## src/rtl/fb_pkg.sv

```systemverilog
// Shared constants and types for the framebuffer port arbiter.
// Screen geometry, default widths and the per-cycle slot decision encoding.
package fb_pkg;
  localparam int SCREEN_X  = 160;
  localparam int SCREEN_Y  = 120;
  localparam int MEM_WORDS = SCREEN_X * SCREEN_Y;
  localparam int DW        = 12;
  localparam int AW        = 15;

  typedef enum logic [1:0] {SLOT_IDLE, SLOT_RD, SLOT_WR, SLOT_FWR} slot_t;
endpackage

```

## src/rtl/fb_wr_fifo.sv

```systemverilog
// Posted-write FIFO: holds {address, pixel} pairs until the arbiter finds a slot.
// No bypass path; the head is only visible the cycle after a push.
module fb_wr_fifo #(
  parameter int DW    = 12,
  parameter int AW    = 15,
  parameter int DEPTH = 4
) (
  input  logic          clk,
  input  logic          rst_n,
  input  logic          push,
  input  logic [AW-1:0] push_addr,
  input  logic [DW-1:0] push_data,
  input  logic          pop,
  output logic          full,
  output logic          empty,
  output logic [AW-1:0] head_addr,
  output logic [DW-1:0] head_data
);
  localparam int PW = $clog2(DEPTH);

  logic [AW+DW-1:0] store [DEPTH];
  logic [PW-1:0]    wptr;
  logic [PW-1:0]    rptr;
  logic [PW:0]      level;
  logic             do_push;
  logic             do_pop;

  assign full    = (level == (PW+1)'(DEPTH));
  assign empty   = (level == '0);
  assign do_push = push && !full;
  assign do_pop  = pop && !empty;
  assign {head_addr, head_data} = store[rptr];

  always_ff @(posedge clk) begin
    if (do_push) store[wptr] <= {push_addr, push_data};
  end

  always_ff @(posedge clk or negedge rst_n) begin
    if (!rst_n) begin
      wptr  <= '0;
      rptr  <= '0;
      level <= '0;
    end else begin
      if (do_push) wptr <= wptr + PW'(1);
      if (do_pop)  rptr <= rptr + PW'(1);
      case ({do_push, do_pop})
        2'b10:   level <= level + (PW+1)'(1);
        2'b01:   level <= level - (PW+1)'(1);
        default: level <= level;
      endcase
    end
  end
endmodule

```

## src/rtl/fb_port_arbiter.sv

```systemverilog
// Single-port framebuffer arbiter: display reads win, camera writes are posted
// and drained in idle slots, with a starvation counter forcing write progress.
module fb_port_arbiter #(
  parameter int DW         = fb_pkg::DW,
  parameter int AW         = fb_pkg::AW,
  parameter int MEM_WORDS  = fb_pkg::MEM_WORDS,
  parameter int FIFO_DEPTH = 4,
  parameter int STARVE_MAX = 8
) (
  input  logic          clk,
  input  logic          rst_n,
  input  logic          rd_req,
  input  logic [AW-1:0] rd_addr,
  output logic          rd_gnt,
  output logic          rd_valid,
  output logic [DW-1:0] rd_data,
  input  logic          wr_req,
  input  logic [AW-1:0] wr_addr,
  input  logic [DW-1:0] wr_data,
  output logic          wr_ready,
  output logic          mem_en,
  output logic          mem_we,
  output logic [AW-1:0] mem_addr,
  output logic [DW-1:0] mem_wdata,
  input  logic [DW-1:0] mem_rdata,
  output logic          forced_wr
);
  import fb_pkg::*;

  localparam int            SW    = $clog2(STARVE_MAX + 1);
  localparam logic [AW-1:0] LIMIT = AW'(MEM_WORDS);

  logic          ready_q;
  logic          full;
  logic          empty;
  logic [AW-1:0] head_addr;
  logic [DW-1:0] head_data;
  logic [SW-1:0] starve_cnt;
  logic          force_wr;
  logic          issue_wr;
  logic          rd_oor;
  logic          push;
  logic          rd_p1;
  logic          rd_p1_oor;
  logic          rd_zero;
  slot_t         slot;

  // Out-of-range writes still complete the handshake but are never queued.
  assign wr_ready = ready_q && !full;
  assign push     = wr_req && wr_ready && (wr_addr < LIMIT);
  assign rd_oor   = (rd_addr >= LIMIT);
  assign force_wr = (starve_cnt == SW'(STARVE_MAX)) && !empty;

  always_comb begin
    slot = SLOT_IDLE;
    if (force_wr)    slot = SLOT_FWR;
    else if (rd_req) slot = SLOT_RD;
    else if (!empty) slot = SLOT_WR;
  end

  assign issue_wr  = (slot == SLOT_WR) || (slot == SLOT_FWR);
  assign rd_gnt    = (slot == SLOT_RD);
  assign forced_wr = (slot == SLOT_FWR);

  fb_wr_fifo #(
    .DW    (DW),
    .AW    (AW),
    .DEPTH (FIFO_DEPTH)
  ) u_fifo (
    .clk       (clk),
    .rst_n     (rst_n),
    .push      (push),
    .push_addr (wr_addr),
    .push_data (wr_data),
    .pop       (issue_wr),
    .full      (full),
    .empty     (empty),
    .head_addr (head_addr),
    .head_data (head_data)
  );

  always_ff @(posedge clk or negedge rst_n) begin
    if (!rst_n) begin
      ready_q    <= 1'b0;
      mem_en     <= 1'b0;
      mem_we     <= 1'b0;
      mem_addr   <= '0;
      mem_wdata  <= '0;
      rd_p1      <= 1'b0;
      rd_p1_oor  <= 1'b0;
      rd_valid   <= 1'b0;
      rd_zero    <= 1'b0;
      starve_cnt <= '0;
    end else begin
      ready_q <= 1'b1;
      mem_en  <= issue_wr || (rd_gnt && !rd_oor);
      mem_we  <= issue_wr;
      if (issue_wr) begin
        mem_addr  <= head_addr;
        mem_wdata <= head_data;
      end else if (rd_gnt) begin
        mem_addr  <= rd_addr;
      end
      // Out-of-range reads keep their pipeline slot so rd_valid ordering holds.
      rd_p1     <= rd_gnt;
      rd_p1_oor <= rd_gnt && rd_oor;
      rd_valid  <= rd_p1;
      rd_zero   <= rd_p1_oor;
      if (empty || issue_wr)
        starve_cnt <= '0;
      else if (starve_cnt != SW'(STARVE_MAX))
        starve_cnt <= starve_cnt + SW'(1);
    end
  end

  assign rd_data = rd_zero ? '0 : mem_rdata;
endmodule

```

## config.mk

```make
export PLATFORM = ihp-sg13g2
export DESIGN_NAME = fb_port_arbiter
export DESIGN_NICKNAME = d
export VERILOG_FILES = /design/src/rtl/fb_pkg.sv /design/src/rtl/fb_wr_fifo.sv /design/src/rtl/fb_port_arbiter.sv
export SDC_FILE = /design/constraint.sdc
export NUM_CORES = 1
export LEC_CHECK = 0
export BUFFER_PORTS_ARGS = -buffer_cell sg13g2_buf_4
export CORE_MARGIN = 20
export CORE_UTILIZATION = 50
export DETAILED_ROUTE_END_ITERATION = 6
export GPL_TIMING_DRIVEN = 1
export PLACE_DENSITY = 0.85
export RECOVER_POWER = 25
export SLEW_MARGIN = 0
export SYNTH_ARGS = -nofsm -noshare
export SYNTH_HDL_FRONTEND = slang
export SYNTH_SLANG_ARGS = --single-unit
```

## constraint.sdc

```tcl
create_clock -name clk -period 1.4 [get_ports clk]
set_input_delay 0.28 -clock clk [delete_from_list [all_inputs] [get_ports clk]]
set_output_delay 0.28 -clock clk [all_outputs]
set_load 0.02 [all_outputs]
```

==> flow_summary.rst, run 1 <==
.. list-table::
   :header-rows: 1

   * - Metric
     - Value
   * - Highest cell delay on the worst timing path
     - 200 ps
   * - Top cell types by occurrence after synthesis
     - sg13g2_dfrbpq_1, sg13g2_mux2_1, sg13g2_nor2b_1
   * - Pin count of the biggest net entering global routing
     - 17
   * - CTS clock-pin slew for the worst setup and hold paths
     - 30 ps
   * - RSZ-0062 raised after global routing
     - no
   * - Number of endpoints with negative hold slack in the final report
     - 0
   * - Ranking of synthesized cells by area
     - sg13g2_dfrbpq_1, sg13g2_mux2_1, sg13g2_mux4_1
   * - Cell Area, Synth
     - 12,600 um2
   * - Width of the chip
     - 199 um
   * - Maximum fanout count along the critical path
     - 8
   * - Worst setup path class
     - reg2reg
   * - Fraction of final layout cells sized beyond drive strength 1
     - 23.5%
   * - TAP cells
     - 0
   * - Diodes inserted
     - 0
   * - Count leader, synth
     - sg13g2_dfrbpq_1
   * - Number of buffers inserted by port buffering
     - 102
   * - CTS max path bufs
     - 3
   * - Endpoint class of the critical path
     - flop
   * - Warnings from Yosys
     - 1
   * - Root buffer cell
     - sg13g2_buf_8
   * - H-tree depth reported by CTS
     - 5
   * - DP Wirelength
     - 17,400 um
   * - First-pass detailed-route iteration total
     - 4
   * - #FFs+latches synth
     - 153
   * - Failing checks
     - max-fanout violations
   * - Site row count
     - 41
   * - Beginning of the critical path
     - u_fifo.level[0]
   * - Global-route wire length before repair
     - 35,300 um
   * - Effective utilization at floorplan
     - 51.5%
   * - Syn_area_per_cell
     - 27.1 um2
   * - Max-Cap Viols
     - 0
   * - TritonCTS clock tree
     - built
   * - Max IR drop VDD
     - 0.0208 V
   * - Max-fanout violation count
     - 1
   * - Share of the yosys chip area belonging to registers
     - 59.3%
   * - Highest attainable clock frequency
     - 0.762 GHz
   * - Number of antenna violations at the first check in global routing
     - 0
   * - Most common flop cell mapped by yosys
     - sg13g2_dfrbpq_1
   * - Tot Pwr
     - 18.4 mW
   * - Actual transition at the worst max-transition pin
     - 411 ps
   * - Worst Clk Skew
     - 6.25 ps
   * - Count of vias placed by the detailed router
     - 4,398
   * - Routed wire length
     - 23,000 um
   * - Violation count after the first detailed-route iteration
     - 217
   * - IO Count
     - 103
   * - Via count of the first global-routing pass
     - 4,814
   * - Number of remaining DRC errors
     - 0
   * - Tmin final
     - 1310 ps
   * - Status
     - finished with violations
   * - Die boundary height
     - 199 um
   * - Dominant cell type by count on the critical path
     - sg13g2_buf_8
   * - Tcrit/Tclk final
     - 93.8%
   * - Total of endpoints with negative setup slack in the final report
     - 0
   * - CP Data Arrival Time
     - 1560 ps
   * - Post-synth top area share
     - 59.3%
   * - Wire length per cell after detailed routing
     - 30.0 um
   * - Biggest area consumer among synthesized cells
     - sg13g2_dfrbpq_1
   * - Gate count of the mapped netlist
     - 467
   * - Core Region
     - 24,500 um2
   * - P_leak
     - 657 nW
   * - Post-place instance area
     - 14,900 um2
   * - Remaining antenna violation count
     - 0
   * - Fin area
     - 16,500 um2
   * - Last weighted congestion value of the routability-driven placer
     - 0.574
   * - Worst-Skew Late Latency
     - 370 ps
   * - Slowest cell on the critical path
     - sg13g2_dfrbpq_2
   * - Total congestion overflow after global routing
     - 0
   * - Synth unique cells
     - 29
   * - Vias per std cell
     - 5.73
   * - Max-slew violations
     - 0
   * - Reg-to-reg startpoint
     - u_fifo.level[0]
   * - Cell-by-cell trace of the critical path
     - nor2_2, buf_2, a21oi_2, nand2_2, nand2b_2, nor3_2, buf_8, buf_8, mux2_1
   * - Category of the worst setup path launch point
     - flop
   * - CTS buffer count
     - 49
   * - Worst Path Required
     - 1640 ps
   * - Relative slew slack
     - 83.6%
   * - Nets
     - 820
   * - CTS sink count
     - 153
   * - Startpoint of the most critical hold path
     - wr_addr[7]
   * - Total power per unit cell area
     - 1110 nW/um2
   * - Class of the most critical hold timing path
     - in2reg
   * - Aggregate global-route resource usage
     - 7.95%
   * - Final sum of negative setup slack
     - 0 ps
   * - Growth of design area from synthesis to finish
     - 30.3%
   * - Die ar.
     - 39,600 um2
   * - Share of the core filled with cells in the final layout
     - 67.1%
report_power, final:
group / switching (mW) / internal [mW]
combinational: 1.59 / 2.53
sequential: 0.731 / 8.63
clock: 1.47 / 3.40
per-layer routing:
layer	track usage [%]	wire length (um)
Metal5	0	0
Metal4	0	335
Metal3	11.7	9380
Metal2	21.2	13300
worst max-delay path, delay by kind of cell, from the launching register on:
family                 cells  cell delay (ps)
buffers and inverters      3              310
AO/OA/AOI/OAI              1               80
AND/OR/NAND/NOR            4              410
multiplexers               1              170
flip-flops                 1              200
area by class of cell:
type | instances | area [um2]
timing repair buffer | 165 | 2160
tie | 109 | 791
fill | 1040 | 8070
inverter | 8 | 45.4
sequential | 153 | 7500
clock inverter | 7 | 38.1
clock buffer | 49 | 1500
multi-input combinational | 276 | 4440
per-stage QoR:
step	std cells	setup slack, ps	hold WS [ps]
6_report	767	86.9	114
5_1_grt	767	5.53	84.7
4_1_cts	761	12.2	89.1
3_5_place_dp	704	34.8	190
3_3_place_gp	704	47.2	185
2_1_floorplan	575	189	184
placed cells by master, fill, tap and decap left out, types with 4 or more instances in the layout:
master and instances:
sg13g2_nand2_1 19, sg13g2_buf_2 6, sg13g2_buf_4 94, sg13g2_xnor2_1 5, sg13g2_o21ai_1 19, sg13g2_nand3_1 4, sg13g2_nor2_1 7, sg13g2_mux2_1 121
sg13g2_inv_1 14, sg13g2_nor2b_1 29, sg13g2_nor3_2 4, sg13g2_mux4_1 27, sg13g2_buf_1 50, sg13g2_dfrbpq_1 150, sg13g2_tiehi 109, sg13g2_buf_16 17
sg13g2_a21oi_1 19, sg13g2_buf_8 47
final timing paths:
check                      slack, ps             endpoint  depth (start not counted)
max                               90  u_fifo.store[3][12]                          9
min                              110  u_fifo.store[3][19]                          2
max reg2reg                       90  u_fifo.store[3][12]                          9
min reg2reg                      190             rd_valid                          0
max in group asynchronous        530         mem_addr[13]                          3
min in group asynchronous        320         mem_wdata[2]                          1
registers in the layout, indices dropped and copies added, names as in the netlist:
name,count
rd_valid,1
mem_wdata,12
rd_zero,1
starve_cnt,4
u_fifo.wptr,2
mem_addr,15
mem_en,1
u_fifo.level,3
ready_q,1
u_fifo.rptr,2
u_fifo.store,108
mem_we,1
rd_p1_oor,1
rd_p1,1
logic make-up (layout without fill, tap and decap cells):
group	count (synthesis)	after routing	synth area share, %
buffers and inverters	37	229	5.63
other	1	109	0.0574
AND/OR/NAND/NOR	80	80	5.67
AO/OA/AOI/OAI	41	41	3.06
multiplexers	148	148	25.5
XOR/XNOR	7	7	0.804
flip-flops	153	153	59.3
what timing repair did:
| item | CTS | global route |
|---|---|---|
| hold buffers | 0 | 0 |
| hold endpoints to repair | 0 | 0 |
| gates resized for setup | 2 | 8 |
| cloned | 0 | 0 |
| endpoints found under the setup margin | 1 | 98 |
| setup buffers | 1 | 6 |
| pin swaps | 1 | 1 |
Power figures use the tool's default switching activity.
==> inputs of run 2 (changes only) <==
==> constraint.sdc (replaced) <==
create_clock -name clk -period 1.4 [get_ports clk]
set_input_delay 0.14 -clock clk [delete_from_list [all_inputs] [get_ports clk]]
set_output_delay 0.14 -clock clk [all_outputs]
set_load 0.02 [all_outputs]
==> run 2 against run 1 <==
Net effect: the run still ends with max-fanout violations unresolved; clock power about the same; via count is 3.0% higher; first-iteration DRC count shrank 21%; clock-buffer cell count stayed put; final cell count up 3.8%; core utilization is 1.7 points higher; largest cell class unchanged; highest routed layer is now Metal5.
==> flow_summary.rst, run 2 (synthesis results as in run 1) <==
.. list-table::
   :header-rows: 1

   * - Metric
     - Value
   * - Status
     - finished with violations
   * - Failing checks
     - max-fanout violations
   * - Top library cells by usage in the layout, fill and taps aside
     - sg13g2_dfrbpq_1, sg13g2_mux2_1, sg13g2_tiehi
   * - End of the worst register-to-register path
     - u_fifo.store[1][18]
   * - Remaining antenna violation count
     - 0 (unchanged)
   * - Worst Path Required
     - 1650 ps (about the same)
   * - First-pass detailed-route iteration total
     - 4 (unchanged)
   * - Total of endpoints with negative setup slack in the final report
     - 0 (unchanged)
   * - Worst setup path class
     - in2reg
   * - Most frequent standard cell in the layout excluding fill and tap cells
     - sg13g2_dfrbpq_1
   * - Clock network power share
     - 26.5% (about the same)
   * - Share of the core filled with cells in the final layout
     - 68.8% (+1.7 points)
   * - H-tree depth reported by CTS
     - 5 (unchanged)
   * - TritonCTS clock tree
     - built
   * - Tcrit/Tclk final
     - 97.3% (+3.5 points)
   * - Aggregate global-route resource usage
     - 8.09% (+0.14 points)
   * - Fin area
     - 16,900 um2 (+2.5%)
   * - Max FFs per register
     - 108 (unchanged)
   * - Actual transition at the worst max-transition pin
     - 279 ps (-133 ps)
   * - Total routed wire length on the Metal2 layer
     - 13,700 um (+3.4%)
   * - Number of buffers inserted by port buffering
     - 102 (unchanged)
   * - Highest attainable clock frequency
     - 0.734 GHz (-3.6%)
   * - Layout filler cell count
     - 1,000 (-3.8%)
   * - Class of the most critical hold timing path
     - in2reg
   * - Pin count of the biggest net entering global routing
     - 17 (unchanged)
   * - Worst hold stages
     - 4 (+2)
   * - Maximum fanout count along the critical path
     - 8 (unchanged)
   * - CTS clock-pin slew for the worst setup and hold paths
     - 20 ps (about the same)
   * - Width of the chip
     - 199 um (unchanged)
   * - Die boundary height
     - 199 um (unchanged)
   * - Worst-Skew Late Latency
     - 380 ps (about the same)
   * - Effective utilization at floorplan
     - 51.5% (unchanged)
   * - Internal Power
     - 14.6 mW (about the same)
   * - Max-Cap Viols
     - 0 (unchanged)
   * - Endpoint class of the critical path
     - flop
   * - Die ar.
     - 39,600 um2 (unchanged)
   * - Diodes inserted
     - 0 (unchanged)
   * - IO Count
     - 103 (unchanged)
   * - Total power per unit cell area
     - 1090 nW/um2 (-2.1%)
   * - Root buffer cell
     - sg13g2_buf_8
   * - Number of antenna violations at the first check in global routing
     - 0 (unchanged)
   * - Logic gate share of total power
     - 22.5% (about the same)
   * - Routed wire length
     - 23,800 um (+3.6%)
   * - Startpoint of the most critical hold path
     - rd_addr[12]
   * - Routed length on Metal4
     - 376 um (+12%)
   * - Switching power total
     - 3.84 mW (+1.4%)
   * - CP Data Arrival Time
     - 1610 ps (+50 ps)
   * - Relative slew slack
     - 88.9% (+5.3 points)
   * - CTS sink count
     - 153 (unchanged)
   * - R2r worst-path depth
     - 9 (unchanged)
   * - Max IR drop VDD
     - 0.00857 V (-59%)
   * - Worst hold endpoint
     - mem_addr[12]
   * - Core Region
     - 24,500 um2 (unchanged)
   * - Regs by FF count
     - u_fifo.store (108), mem_addr (15), mem_wdata (12)
   * - Largest Register
     - u_fifo.store
   * - Total area of multi-input combinational cells
     - 4440 um2 (about the same)
   * - Vias per std cell
     - 5.69 (-0.75%)
   * - Reg-to-reg startpoint
     - u_fifo.level[1]
   * - Worst slack at placement
     - 17.2 ps (-17.5 ps)
   * - CTS max path bufs
     - 3 (unchanged)
   * - Register cell area after layout
     - 7500 um2 (about the same)
   * - Total congestion overflow after global routing
     - 0 (unchanged)
   * - Metal3 wire len
     - 9720 um (+3.5%)
   * - Post-place instance area
     - 14,800 um2 (-0.90%)
   * - Site row count
     - 41 (unchanged)
   * - GR Layer Usage Metal2
     - 21.2% (about the same)
   * - Worst setup slack after layout
     - 38.3 ps (-48.6 ps)
   * - Max-slew violations
     - 0 (unchanged)
   * - Global Route Metal4 Usage
     - 0.158% (+0.16 points)
   * - Tmin final
     - 1360 ps (+48.6 ps)
   * - Fraction of final layout cells sized beyond drive strength 1
     - 22.9% (-0.60 points)
   * - DP Wirelength
     - 17,100 um (-1.6%)
   * - Wire length per cell after detailed routing
     - 29.9 um (-0.16%)
   * - Global-route Metal3 utilization
     - 12.1% (+0.39 points)
   * - Count of vias placed by the detailed router
     - 4,530 (+3.0%)
   * - Last weighted congestion value of the routability-driven placer
     - 0.574 (about the same)
   * - GR peak layer
     - Metal2
   * - CTS buffer count
     - 49 (unchanged)
   * - Via count of the first global-routing pass
     - 4,955 (+2.9%)
   * - Category of the worst setup path launch point
     - input pin
   * - Sequential share of power
     - 51.0% (about the same)
   * - Worst Clk Skew
     - 13.1 ps (+6.80 ps)
   * - TAP cells
     - 0 (unchanged)
   * - Growth of design area from synthesis to finish
     - 33.6%
   * - Number of endpoints with negative hold slack in the final report
     - 0 (unchanged)
   * - Violation count after the first detailed-route iteration
     - 171 (-21%)
   * - Number of remaining DRC errors
     - 0 (unchanged)
   * - Net switching share of the total power
     - 20.9% (+0.23 points)
   * - Worst reg-to-reg setup slack
     - 70 ps (-20 ps)
   * - Max-fanout violation count
     - 1 (unchanged)
   * - Global-route wire length before repair
     - 36,000 um (+2.0%)
   * - Nets
     - 849 (+3.5%)
   * - P_leak
     - 640 nW (-2.6%)
## run 2: changes by cell type in the layout (fill, tap and decap cells not counted), moves of 3 or more
| cell | before | now |
|---|---|---|
| sg13g2_dlygate4sd3_1 | 0 | 33 |
| sg13g2_buf_1 | 50 | 42 |
| sg13g2_buf_2 | 6 | 14 |
| sg13g2_buf_8 | 47 | 41 |
| sg13g2_buf_4 | 94 | 97 |
## run 2: critical path, stage by stage
cell,delay (ps)
sg13g2_dlygate4sd3_1,380
sg13g2_buf_4,90
sg13g2_a21oi_1,80
sg13g2_o21ai_1,110
sg13g2_nand2_1,80
sg13g2_nand2b_2,120
sg13g2_nor3_2,130
sg13g2_buf_2,110
sg13g2_buf_8,90
sg13g2_buf_2,110
sg13g2_mux2_1,180
## run 2: how the worst max path moves through the flow
stage | startpoint | to | slack (ps) | depth (start not counted)
3_5_place_dp | u_fifo.level[0] | u_fifo.store[1][13] | 20 | 8
5_1_grt | wr_addr[9] | u_fifo.store[1][14] | -20 | 11
2_1_floorplan | u_fifo.level[0] | u_fifo.store[1][0] | 190 | 9
4_1_cts | u_fifo.level[0] | u_fifo.store[1][13] | 3 | 8
6_report | wr_addr[9] | u_fifo.store[1][18] | 40 | 11
3_3_place_gp | u_fifo.level[0] | u_fifo.store[3][17] | 70 | 8
## run 2: area by class of cell
| type | count | area share, % |
|---|---|---|
| sequential | 153 | 44.4 |
| clock buffer | 49 | 8.91 |
| clock inverter | 7 | 0.226 |
| tie | 109 | 4.69 |
| timing repair buffer | 194 | 15.2 |
| multi-input combinational | 276 | 26.3 |
| inverter | 8 | 0.258 |
## run 2: metrics by stage
step,setup TNS (ps),power (mW),instances,hold WS [ps]
finish,0,18.4,796,31.1
global route,-62.8,19.1,796,-0.398
detailed placement,0,13.5,699,186
global placement,0,13.3,699,185
floorplan,0,12.2,575,184
CTS,0,18.5,785,10.2
## run 2: timing repair
| item | 4_1_cts | 5_1_grt |
|---|---|---|
| gates resized for setup | 0 | 9 |
| setup endpoints to repair | 0 | 108 |
| hold buffers | 30 | 3 |
| setup buffers | 0 | 8 |
| hold endpoints to repair | 116 | 3 |
## run 2: layer usage
metal | vias to the layer above | share of wire (%)
Metal1 | 2373 | -
Metal2 | 2095 | 58
Metal3 | 60 | 41
Metal4 | 2 | 1.6
Metal5 | - | 0.013
## run 2: power by group through the flow
stage,logic [mW],clock network [mW],registers (mW)
6_report,4.14,4.88,9.38
5_1_grt,4.42,5.13,9.54
4_1_cts,4.17,4.90,9.40
3_5_place_dp,4.06,0,9.43
3_3_place_gp,3.98,0,9.33
2_1_floorplan,2.86,0,9.33
